File: config.mk
export PLATFORM = asap7
export DESIGN_NAME = fpu_arbiter_flat
export DESIGN_NICKNAME = d
export VERILOG_FILES = /design/src/rtl/fpu_arbiter_if.sv /design/src/rtl/fpu_arbiter.sv /design/src/flat_wrapper.sv
export SDC_FILE = /design/constraint.sdc
export NUM_CORES = 1
export LEC_CHECK = 0
export ABC_AREA = 1
export BUFFER_PORTS_ARGS = -buffer_cell BUFx2_ASAP7_75t_R
export CORE_MARGIN = 1.5
export CORE_UTILIZATION = 50
export CORNER = BC
export CTS_BUF_LIST = BUFx16f_ASAP7_75t_R
export CTS_CLUSTER_DIAMETER = 25
export DETAILED_ROUTE_END_ITERATION = 12
export GPL_TIMING_DRIVEN = 0
export PLACE_DENSITY = 0.82
export SETUP_SLACK_MARGIN = 10.0
export SLEW_MARGIN = 10
export SYNTH_ARGS = -nofsm -noshare
export SYNTH_HDL_FRONTEND = slang
export SYNTH_SLANG_ARGS = --single-unit
File: constraint.sdc
# times in ps, capacitances in fF
create_clock -name clock100KHz -period 200 [get_ports clock100KHz]
set_input_delay 30 -clock clock100KHz [delete_from_list [all_inputs] [get_ports clock100KHz]]
set_output_delay 30 -clock clock100KHz [all_outputs]
set_load 5 [all_outputs]
File: src/rtl/fpu_arbiter_if.sv
// Requester and response handshake bundle between two FPU clients, the
// arbiter and the result consumer.
interface fpu_arbiter_if;
   logic        req0_valid;
   logic        req0_ready;
   logic [31:0] req0_a;
   logic [31:0] req0_b;
   logic        req1_valid;
   logic        req1_ready;
   logic [31:0] req1_a;
   logic [31:0] req1_b;
   logic        rsp_valid;
   logic        rsp_ready;
   logic        rsp_id;
   logic [31:0] rsp_data;
   logic [3:0]  rsp_status;

   modport slave (
      input  req0_valid, req0_a, req0_b,
      input  req1_valid, req1_a, req1_b,
      input  rsp_ready,
      output req0_ready, req1_ready,
      output rsp_valid, rsp_id, rsp_data, rsp_status
   );

   modport master (
      output req0_valid, req0_a, req0_b,
      output req1_valid, req1_a, req1_b,
      output rsp_ready,
      input  req0_ready, req1_ready,
      input  rsp_valid, rsp_id, rsp_data, rsp_status
   );
endinterface

File: src/rtl/fpu_arbiter.sv
// Round-robin arbiter sharing one fixed-latency FPU between two requesters,
// one operation in flight, result held until the consumer takes it.
//
// state | meaning
// IDLE  | waiting for a request; grant computed combinationally
// LOAD  | one cycle with the FPU held in reset on the new operands
// RUN   | down-counting the FPU latency, capture on terminal count
// RESP  | result held on the response port until taken
module fpu_arbiter #(
   parameter int unsigned WAIT_CYCLES = 40
) (
   input  logic          clock100KHz,
   input  logic          reset,
   fpu_arbiter_if.slave  bus,
   output logic [31:0]   fpu_op_a,
   output logic [31:0]   fpu_op_b,
   output logic          fpu_reset,
   input  logic [31:0]   fpu_data,
   input  logic [3:0]    fpu_status,
   output logic          busy,
   output logic [7:0]    ovf_count
);

   localparam logic [7:0] CNT_LOAD = 8'(WAIT_CYCLES - 1);

   typedef enum logic [1:0] {IDLE, LOAD, RUN, RESP} state_t;

   state_t      state;
   logic        last_grant;
   logic [7:0]  counter;
   logic        rsp_valid;
   logic        rsp_id;
   logic [31:0] rsp_data;
   logic [3:0]  rsp_status;
   logic        grant0;
   logic        grant1;

   // Reset gating keeps both readies low while the block is held in reset.
   always_comb begin
      grant0 = 1'b0;
      grant1 = 1'b0;
      if (reset && state == IDLE) begin
         if (bus.req0_valid && (!bus.req1_valid || last_grant))
            grant0 = 1'b1;
         else if (bus.req1_valid)
            grant1 = 1'b1;
      end
   end

   assign bus.req0_ready = grant0;
   assign bus.req1_ready = grant1;
   assign bus.rsp_valid  = rsp_valid;
   assign bus.rsp_id     = rsp_id;
   assign bus.rsp_data   = rsp_data;
   assign bus.rsp_status = rsp_status;
   assign busy           = (state != IDLE);

   always_ff @(posedge clock100KHz or negedge reset) begin
      if (!reset) begin
         state      <= IDLE;
         last_grant <= 1'b1;
         counter    <= 8'd0;
         rsp_valid  <= 1'b0;
         rsp_id     <= 1'b0;
         rsp_data   <= 32'd0;
         rsp_status <= 4'd0;
         fpu_op_a   <= 32'd0;
         fpu_op_b   <= 32'd0;
         fpu_reset  <= 1'b0;
         ovf_count  <= 8'd0;
      end else begin
         case (state)
            IDLE: begin
               fpu_reset <= 1'b1;
               if (grant0 || grant1) begin
                  fpu_op_a   <= grant1 ? bus.req1_a : bus.req0_a;
                  fpu_op_b   <= grant1 ? bus.req1_b : bus.req0_b;
                  rsp_id     <= grant1;
                  last_grant <= grant1;
                  fpu_reset  <= 1'b0;
                  state      <= LOAD;
               end
            end
            LOAD: begin
               fpu_reset <= 1'b1;
               counter   <= CNT_LOAD;
               state     <= RUN;
            end
            RUN: begin
               if (counter == 8'd0) begin
                  rsp_data   <= fpu_data;
                  rsp_status <= fpu_status;
                  rsp_valid  <= 1'b1;
                  if (fpu_status[2] && ovf_count != 8'hFF)
                     ovf_count <= ovf_count + 8'd1;
                  state      <= RESP;
               end else begin
                  counter <= counter - 8'd1;
               end
            end
            RESP: begin
               if (bus.rsp_ready) begin
                  rsp_valid <= 1'b0;
                  state     <= IDLE;
               end
            end
            default: state <= IDLE;
         endcase
      end
   end

endmodule

File: src/flat_wrapper.sv
// flat-port wrapper written by rule: the top's interface ports become plain ports
module fpu_arbiter_flat 
#(
   parameter int unsigned WAIT_CYCLES = 40
)
  (clock100KHz, reset, fpu_op_a, fpu_op_b, fpu_reset, fpu_data, fpu_status, busy, ovf_count, bus_req0_valid, bus_req0_a, bus_req0_b, bus_req1_valid, bus_req1_a, bus_req1_b, bus_rsp_ready, bus_req0_ready, bus_req1_ready, bus_rsp_valid, bus_rsp_id, bus_rsp_data, bus_rsp_status);
  fpu_arbiter_if bus_i ();
  input  logic clock100KHz;
  input  logic reset;
  output logic [31:0] fpu_op_a;
  output logic [31:0] fpu_op_b;
  output logic fpu_reset;
  input  logic [31:0] fpu_data;
  input  logic [3:0] fpu_status;
  output logic busy;
  output logic [7:0] ovf_count;
  input wire logic [$bits(bus_i.req0_valid)-1:0] bus_req0_valid;
  input wire logic [$bits(bus_i.req0_a)-1:0] bus_req0_a;
  input wire logic [$bits(bus_i.req0_b)-1:0] bus_req0_b;
  input wire logic [$bits(bus_i.req1_valid)-1:0] bus_req1_valid;
  input wire logic [$bits(bus_i.req1_a)-1:0] bus_req1_a;
  input wire logic [$bits(bus_i.req1_b)-1:0] bus_req1_b;
  input wire logic [$bits(bus_i.rsp_ready)-1:0] bus_rsp_ready;
  output wire logic [$bits(bus_i.req0_ready)-1:0] bus_req0_ready;
  output wire logic [$bits(bus_i.req1_ready)-1:0] bus_req1_ready;
  output wire logic [$bits(bus_i.rsp_valid)-1:0] bus_rsp_valid;
  output wire logic [$bits(bus_i.rsp_id)-1:0] bus_rsp_id;
  output wire logic [$bits(bus_i.rsp_data)-1:0] bus_rsp_data;
  output wire logic [$bits(bus_i.rsp_status)-1:0] bus_rsp_status;
  assign bus_i.req0_valid = bus_req0_valid;
  assign bus_i.req0_a = bus_req0_a;
  assign bus_i.req0_b = bus_req0_b;
  assign bus_i.req1_valid = bus_req1_valid;
  assign bus_i.req1_a = bus_req1_a;
  assign bus_i.req1_b = bus_req1_b;
  assign bus_i.rsp_ready = bus_rsp_ready;
  assign bus_req0_ready = bus_i.req0_ready;
  assign bus_req1_ready = bus_i.req1_ready;
  assign bus_rsp_valid = bus_i.rsp_valid;
  assign bus_rsp_id = bus_i.rsp_id;
  assign bus_rsp_data = bus_i.rsp_data;
  assign bus_rsp_status = bus_i.rsp_status;
  fpu_arbiter #(.WAIT_CYCLES(WAIT_CYCLES)) u_core (.clock100KHz(clock100KHz), .reset(reset), .bus(bus_i), .fpu_op_a(fpu_op_a), .fpu_op_b(fpu_op_b), .fpu_reset(fpu_reset), .fpu_data(fpu_data), .fpu_status(fpu_status), .busy(busy), .ovf_count(ovf_count));
endmodule
==> reports/qor.yml, run 1 <==
timing:
  rsz0062_at_grt: "yes"
  period_minus_slack_ps: 197
  timing.fmax_mhz: 5080
  setup_viol: 0
  slew_viol_final: 0
  clock_skew_ps: 4.70
  period_share_pct: 98.5
  slew_headroom_pct: 65.2
  hold_slack_ps: 1.94
  tightest_slew_ps: 111
  hold_viol_final: 0
  setup_ws_ps: 3.06
synthesis:
  yosys.area.top_type_share_pct: 53.5
  synth.distinct_cells: 25
  netlist_top_cells_count: "INVx1 (123), DFFASRHQNx1 (122), AO21x1 (72)"
  syn_avg_cell_area_um2: 0.152
  synth_area_leaders: "DFFASRHQNx1 (53%), AO22x1 (9.7%), AO21x1 (7.3%)"
  yosys_warnings: 1
  seq_area_frac_synth_pct: 53.5
  yosysMostFrequentCell: "INVx1"
  async_flop_share_pct: 100
  syn_area_um2: 86.5
  ys_ff_latch: 122
  synth_cells: 569
  synth_ff_type: "DFFASRHQNx1"
  synth_top_cell_by_area: "DFFASRHQNx1"
global_route:
  grt_busiest_layer: "M2"
  grt_use_m4_pct: 7.10
  grt_pass1_vias: 6934
  grt_overflow: 0
  gr-usage-m3_pct: 20.0
  grt_pass1_wl_um: 3510
  grt_util_m2_pct: 21.2
  grt_max_degree: 42
  grt.total_usage_pct: 10.6
status:
  outcome: "finished, final reports clean"
detailed_routing:
  drc: 0
  antenna_left: 0
  firstDrtPassIters: 4
  routed_wl_um: 2430
  wire_per_inst_um: 2.08
  dr_total_vias: 7240
  drt_iter0_markers: 178
  avgViaCountPerCell: 6.20
worst_setup_path:
  worstRegToRegCells: 7
  crit_chain: "NAND2x2 -> NOR3x1 -> NAND3x2 -> NOR3x2 -> BUFx6f -> BUFx12f -> OAI21x1"
  cp_max_fo: 10
  cp_top_family: "simple AND/OR/NAND/NOR gates"
  crit_path_end_kind: "register"
  timing.rr.end: "u_core.bus.rsp_data[6]"
  critPathKind: "reg -> reg"
  critPathLaunchType: "register"
  critPathSlowestCell: "DFFASRHQNx1"
  crit_end: "u_core.bus.rsp_data[6]"
  crit_cells: 7
  cpPeakStageDelay_ps: 48
  reg2reg_from: "u_core.counter[1]"
  critical_path.startpoint: "u_core.counter[1]"
  crit_buf_inv: 2
  r2r_setup_slack_ps: 3
  cp.arrival_ps: 224
  critPathRequiredTime_ps: 227
pwr:
  ir_worst_vdd_v: 0.0114
  p_leak_nw: 69.4
  p_per_area_nw_per_um2: 41800
placed_design:
  place_area_um2: 116
  gp_congestion: 0.578
  dp_hpwl_um: 1810
  dp_slack_ps: -49.8
  portBuffers: 282
finish:
  final_util_pct: 76.9
  layout.nets: 1228
  design_area_um2: 131
  fill_cells: 735
  ff_latch_area_um2: 46.2
  insertedDiodeCount: 0
  syn_to_final_growth_pct: 51.3
  layout-drive-gt1-share_pct: 42.0
  multi_input_area_um2: 33.3
hold_path:
  hp-class: "in -> reg"
die:
  num_rows: 48
  fp.dieW_um: 16.2
  die_area_um2: 261
  die_y_um: 16.2
  initial_core_util_pct: 50.9
  io_pins: 283
  core_um2: 170
clock_network:
  clock_latency_ps: 46
  cts_tree: "built"
  clk_pin_slew_worst_paths_ps: 8
  htree_levels: 4
  cts.sinks: 122
  root_buffer: "BUFx16f"
  cts-buffers-inserted: 17
  cts_max_path_buffers: 2
flow_run:
  drv_cap: 0
==> report_power, final <==
group / switching [mW] / leakage, nW / internal (mW)
Combinational: 1.50 / 49.1 / 0.993
Clock: 0.432 / 6.02 / 0.795
Sequential: 0.229 / 14.2 / 1.53
==> worst min path at each step <==
stage | start | to | slack, ps | depth (start not counted)
floorplan | reset | u_core.last_grant | 4 | 0
global placement | u_core.bus.rsp_data[7] | u_core.bus.rsp_data[7] | 38 | 1
detailed placement | u_core.bus.rsp_data[3] | u_core.bus.rsp_data[3] | 38 | 1
CTS | fpu_status[1] | u_core.bus.rsp_status[1] | 0.05 | 3
global route | fpu_data[6] | u_core.bus.rsp_data[6] | 0.6 | 3
finish | fpu_data[6] | u_core.bus.rsp_data[6] | 2 | 3
==> flip-flops by register name (all words and copies together) (netlist names), 2 cells and up <==
register	count
u_core.state	2
u_core.fpu_op_b	32
u_core.ovf_count	8
u_core.bus.rsp_status	4
u_core.bus.rsp_data	32
u_core.counter	8
u_core.fpu_op_a	32
==> layout by cell type, fill, tap and decap left out, drive strengths merged <==
| master | n |
|---|---|
| OA211 | 1 |
| AND3 | 2 |
| NOR3 | 3 |
| NAND2 | 54 |
| OAI21 | 50 |
| XOR2 | 8 |
| AO22 | 64 |
| TIEHI | 122 |
| AO21 | 72 |
| BUF | 396 |
| NOR2 | 14 |
| AOI21 | 5 |
| DFFASRHQN | 122 |
| XNOR2 | 1 |
| NAND3 | 11 |
| AND2 | 4 |
| OA21 | 2 |
| INV | 140 |
==> repair_timing <==
action	4_1_cts	5_1_grt
pin swaps	5	19
setup buffers	14	8
endpoints found under the setup margin	113	97
hold endpoints to repair	60	6
gates cloned	2	5
hold buffers	32	6
gates resized for setup	26	46
==> area by class of cell <==
| cell class | count | area share, % |
|---|---|---|
| sequential | 122 | 35.3 |
| multi-input combinational | 291 | 25.5 |
| timing repair buffer | 350 | 20.8 |
| inverter | 126 | 4.27 |
| clock buffer | 17 | 4.17 |
| tie | 122 | 4.08 |
| buffer | 29 | 3.15 |
| tap | 96 | 2.14 |
| clock inverter | 14 | 0.635 |
==> kinds of logic after synthesis <==
kind of cell           after synthesis  share of synthesized area, %
AND/OR/NAND/NOR                     88                          10.7
AO/OA/AOI/OAI                      194                          24.8
buffers and inverters              155                          9.37
other                                1                        0.0506
flip-flops                         122                          53.5
XOR/XNOR                             9                          1.67
==> worst min-delay path, cell delays in order <==
cell     delay [ps]
BUFx2            11
NAND2x1           9
OAI21x1           6
==> per-stage QoR <==
step	TNS [ps]	instances	total power, mW
2_1_floorplan	0	690	3.39
3_3_place_gp	-11004	1068	4.08
3_5_place_dp	-2842	1070	4.10
4_1_cts	0	1149	5.41
5_1_grt	-12.4	1167	5.63
6_report	0	1167	5.48
==> metal layers <==
layer	wire, um	vias to the layer above
M3	1100	644
M1	-	2690
M5	137	0
M2	779	3774
M6	0	0
M4	417	132
M7	0	-
Note: power is estimated with default switching activity, not from simulation.
==> inputs of run 2 (changes only) <==
PLACE_DENSITY = 0.8   (was 0.82)
==> reports/qor.yml, run 2 (synthesis gave the netlist of run 1 again) <==
placed_design:
  portBuffers: 282
  dp_slack_ps: -55.2
  gp_congestion: 0.589
  dp_hpwl_um: 1820
  dp.cells: 1070
worst_setup_path:
  timing.rr.end: "u_core.bus.rsp_data[29]"
  critPathRequiredTime_ps: 238
  critPathKind: "reg -> reg"
  reg2reg_from: "u_core.counter[1]"
  cp_common_cell: "BUFx6f"
  critPathLaunchType: "register"
  r2r_setup_slack_ps: 2
  critPathSlowestCell: "DFFASRHQNx1"
  cp.arrival_ps: 236
  crit_path_end_kind: "register"
  crit_end: "u_core.bus.rsp_data[29]"
  worstRegToRegCells: 8
  critical_path.startpoint: "u_core.counter[1]"
  cpPeakStageDelay_ps: 48
  cp_max_fo: 10
  crit_chain: "NAND2x2 -> NOR3x1 -> NAND3x2 -> BUFx6f -> NOR3x2 -> BUFx6f -> NAND2x1 -> OAI21x1"
timing:
  setup_viol: 0
  slew_viol_final: 0
  period_share_pct: 99.2
  tightest_slew_ps: 125
  setup_ws_ps: 1.54
  clock_skew_ps: 3.78
  totalNegativeSetupSlack_ps: 0
  hold_viol_final: 0
  slew_headroom_pct: 60.9
  hold_slack_ps: 6.75
  timing.fmax_mhz: 5040
  rsz0062_at_grt: "yes"
  period_minus_slack_ps: 198
pwr:
  p_per_area_nw_per_um2: 42100
  p_leak_nw: 70.6
  finalPower_mw: 5.57
  ir_worst_vdd_v: 0.0128
finish:
  final_common_cell: "BUFx2"
  finalNonFillerCells: 1177
  syn_to_final_growth_pct: 52.9
  layout-drive-gt1-share_pct: 43.3
  layout.nets: 1237
  largestRegisters: "u_core.bus.rsp_data: 32 flops, u_core.fpu_op_a: 32 flops, u_core.fpu_op_b: 32 flops"
  insertedDiodeCount: 0
  final_cell_mix: "BUFx2 (324), INVx1 (124), DFFASRHQNx1 (122), TIEHIx1 (122), AO21x1 (72)"
clock_network:
  clock_latency_ps: 46
  cts_tree: "built"
  root_buffer: "BUFx16f"
  clk_pin_slew_worst_paths_ps: 9
  htree_levels: 4
  cts_max_path_buffers: 2
  cts-buffers-inserted: 17
  cts.sinks: 122
detailed_routing:
  drt_iter0_markers: 115
  antenna_left: 0
  wire_per_inst_um: 2.17
  dr_total_vias: 7395
  drc: 0
  avgViaCountPerCell: 6.28
  firstDrtPassIters: 4
  routed_wl_um: 2560
die:
  core_um2: 170
  fp.dieW_um: 16.2
  num_rows: 48
  die_area_um2: 261
  die_y_um: 16.2
  io_pins: 283
  initial_core_util_pct: 50.9
global_route:
  grt_pass1_wl_um: 3670
  grt_overflow: 0
  grt.total_usage_pct: 11.1
  grt_pass1_vias: 6993
  grt_max_degree: 38
flow_run:
  drv_cap: 0
hold_path:
  hp-class: "in -> reg"
status:
  outcome: "finished, final reports clean"
## run 2: changes by cell type in the layout (fill, tap and decap cells not counted), moves of 3 or more
cell / change
BUFx3: +7
BUFx12f: -4
INVx3: +3
INVx4: +3
INVx2: -5
BUFx6f: +7
AO22x1: -3
AO22x2: +3
## run 2: area by class of cell
class,count,area [um^2]
timing repair buffer,358,28.2
clock buffer,17,5.45
multi-input combinational,292,34.0
tie,122,5.34
sequential,122,46.2
clock inverter,15,1.06
tap,96,2.80
buffer,29,3.53
fill,760,37.8
inverter,126,5.60
## run 2: worst min path at each step
stage,cells after the start,startpoint,slack [ps],to
2_1_floorplan,0,reset,4,u_core.last_grant
3_3_place_gp,1,u_core.bus.rsp_data[3],38,u_core.bus.rsp_data[3]
3_5_place_dp,1,u_core.bus.rsp_data[13],38,u_core.bus.rsp_data[13]
4_1_cts,3,fpu_status[2],5,u_core.bus.rsp_status[2]
5_1_grt,3,bus_req1_b[0],6,u_core.fpu_op_b[0]
6_report,3,bus_req1_b[0],7,u_core.fpu_op_b[0]
## run 2: critical path, delay by kind of cell, from the launching register on
family                 cells  cell delay (ps)
DFF                        1               48
buffers and inverters      2               40
AOI/OAI and AO/OA          1               10
and+or+nand+nor            5               87
## run 2: repair_timing
| action | 4_1_cts | 5_1_grt |
|---|---|---|
| hold buffers | 37 | 0 |
| hold endpoints to repair | 69 | 0 |
| resized for setup | 28 | 52 |
| setup buffers | 18 | 12 |
| gates cloned | 6 | 3 |
| pin swaps | 7 | 11 |
| endpoints found under the setup margin | 113 | 104 |
## run 2: per-layer routing
| metal | routed length, um | GRT usage, % | vias to the layer above |
|---|---|---|---|
| M1 | - | - | 2709 |
| M2 | 790 | 22.8 | 3838 |
| M3 | 1170 | 20.6 | 705 |
| M4 | 463 | 7.57 | 143 |
| M5 | 137 | 4.00 | 0 |
| M6 | 0 | 0 | 0 |
| M7 | 0 | 0 | - |
## run 2: metrics by stage
step	cell area, um^2	util (%)
after floorplan	91.9	-
after global placement	115	67.8
after detailed placement	116	68.2
after CTS	129	75.6
after global routing	132	77.8
final	132	77.8
## run 2: report_power, final
part           leakage (nW)  total (mW)  switching, mW  internal (mW)
Clock                  6.25        1.26          0.456          0.806
Sequential             14.2        1.77          0.238           1.53
Combinational          50.2        2.54           1.52           1.01
Total                  70.6        5.57           2.22           3.35
==> inputs of run 3 (changes only) <==
--- a/config.mk
+++ b/config.mk
@@ -10,3 +10,3 @@
 export CORE_MARGIN = 1.5
-export CORE_UTILIZATION = 50
+export CORE_UTILIZATION = 30
 export CORNER = BC
@@ -16,5 +16,5 @@
 export GPL_TIMING_DRIVEN = 0
-export PLACE_DENSITY = 0.8
+export PLACE_DENSITY = 0.53
 export SETUP_SLACK_MARGIN = 10.0
-export SLEW_MARGIN = 10
+export SLEW_MARGIN = 20
 export SYNTH_ARGS = -nofsm -noshare
==> constraint.sdc (replaced) <==
# times in ps, capacitances in fF
create_clock -name clock100KHz -period 200 [get_ports clock100KHz]
set_input_delay 20 -clock clock100KHz [delete_from_list [all_inputs] [get_ports clock100KHz]]
set_output_delay 20 -clock clock100KHz [all_outputs]
set_load 5 [all_outputs]
==> reports/qor.yml, run 3 (synthesis gave the netlist of run 1 again) <==
finish:
  largestRegisters: "u_core.bus.rsp_data: 32 flops, u_core.fpu_op_a: 32 flops, u_core.fpu_op_b: 32 flops"
  final_common_cell: "BUFx2"
  layout.nets: 1401
  final_cell_mix: "BUFx2 (493), INVx1 (123), DFFASRHQNx1 (122), TIEHIx1 (122), AO21x1 (71)"
  layout-drive-gt1-share_pct: 50.3
  syn_to_final_growth_pct: 66.9
  insertedDiodeCount: 0
placed_design:
  dp_hpwl_um: 1930
  portBuffers: 282
  gp_congestion: 0.566
  dp_slack_ps: -28.6
die:
  die_area_um2: 399
  fp.dieW_um: 20.0
  num_rows: 62
  initial_core_util_pct: 30.5
  core_um2: 284
  die_y_um: 20.0
  io_pins: 283
timing:
  clock_skew_ps: 14.6
  slew_headroom_pct: 59.0
  rsz0062_at_grt: "yes"
  tightest_slew_ps: 131
  period_minus_slack_ps: 200
  hold_viol_final: 16
  slew_viol_final: 0
  hold_slack_ps: -1.96
  timing.fmax_mhz: 4990
  setup_ws_ps: -0.387
  period_share_pct: 100
  totalNegativeSetupSlack_ps: -0.387
  setup_viol: 1
detailed_routing:
  firstDrtPassIters: 4
  wl_m4_um: 364
  m2_length_um: 1040
  dr_total_vias: 7821
  avgViaCountPerCell: 5.72
  routed_wl_um: 2700
  drt_iter0_markers: 88
  drc: 0
  m3WireLength_um: 1160
  wire_per_inst_um: 1.98
  antenna_left: 0
worst_setup_path:
  critPathLaunchType: "register"
  crit_chain: "AND2x2 -> NAND2x2 -> NOR2x1 -> BUFx3 -> BUFx3"
  cp_top_family: "simple AND/OR/NAND/NOR gates"
  critPathKind: "reg -> out"
  cp_common_cell: "BUFx3"
  critPathRequiredTime_ps: 180
  cp_max_fo: 3
  cp.arrival_ps: 180
  critPathSlowestCell: "DFFASRHQNx1"
  crit_path_end_kind: "output port"
  cpPeakStageDelay_ps: 43
  r2r_setup_slack_ps: 0.3
  crit_buf_inv: 2
global_route:
  grt_pass1_vias: 7402
  grt_pass1_wl_um: 4050
  grt_max_degree: 56
  grt_overflow: 0
  grt.total_usage_pct: 7.91
pwr:
  ir_worst_vdd_v: 0.0144
  p_per_area_nw_per_um2: 39300
  p_leak_nw: 76.7
flow_run:
  drv_cap: 0
clock_network:
  cts_max_path_buffers: 2
  clock_latency_ps: 55
  cts-buffers-inserted: 17
  root_buffer: "BUFx16f"
  cts.sinks: 122
  cts_tree: "built"
  clk_pin_slew_worst_paths_ps: 11
  htree_levels: 4
hold_path:
  hp-class: "in -> reg"
status:
  outcome: "finished, violations left"
  violations: "hold timing, setup timing"
[run 3: changes by cell type in the layout (fill, tap and decap cells not counted), sizes merged]
cell,previous run,this run
BUF,404,568
INV,141,140
[run 3: layer usage]
metal,part of all wire [%],global-route usage (%),up-vias
M7,0,0,-
M6,0,0,0
M5,4.9,2.72,2
M4,13,5.06,132
M3,43,14.2,534
M2,38,17.1,4119
M1,-,-,3034
[run 3: repair_timing]
| action | in CTS | in global routing |
|---|---|---|
| setup buffers | 14 | 13 |
| setup endpoints to repair | 115 | 116 |
| hold buffers | 192 | 12 |
| resized for setup | 27 | 43 |
| cloned | 3 | 5 |
| endpoints found under the hold margin | 117 | 10 |
| pin swaps | 4 | 10 |
[run 3: metrics by stage]
step	instance area (um^2)	cells	power [mW]	utilization (%)
after floorplan	91.9	690	3.39	-
after global placement	116	1096	4.11	40.9
after detailed placement	117	1098	4.11	41.1
after CTS	140	1338	5.61	49.3
after global routing	144	1368	5.86	50.8
final	144	1368	5.66	50.8
[run 3: worst min-delay path, stage by stage]
cell and delay, ps:
BUFx2 10, BUFx2 12, AO22x1 13, AO21x1 13
[run 3: final cells by class]
| class | instances | area, um^2 |
|---|---|---|
| buffer | 29 | 3.65 |
| clock buffer | 17 | 5.45 |
| clock inverter | 14 | 1.20 |
| fill | 1476 | 140 |
| inverter | 126 | 5.58 |
| multi-input combinational | 292 | 33.5 |
| sequential | 122 | 46.2 |
| tap | 124 | 3.62 |
| tie | 122 | 5.34 |
| timing repair buffer | 522 | 39.7 |
[run 3: report_power, final]
part,leakage (nW),switching (mW),total [mW],internal [mW]
sequential,14.2,0.222,1.75,1.53
clock,6.43,0.489,1.31,0.822
combinational,56.0,1.52,2.60,1.08
[run 3: worst paths after layout]
kind	from	endpoint	depth (start not counted)
max	u_core.state[0]	bus_req0_ready	5
min	bus_req1_b[7]	u_core.fpu_op_b[7]	4
max reg2reg	u_core.counter[3]	u_core.bus.rsp_data[27]	8
min reg2reg	u_core.bus.rsp_data[6]	u_core.bus.rsp_data[6]	1
max in group asynchronous	reset	u_core.fpu_op_b[18]	3
min in group asynchronous	reset	u_core.ovf_count[3]	3
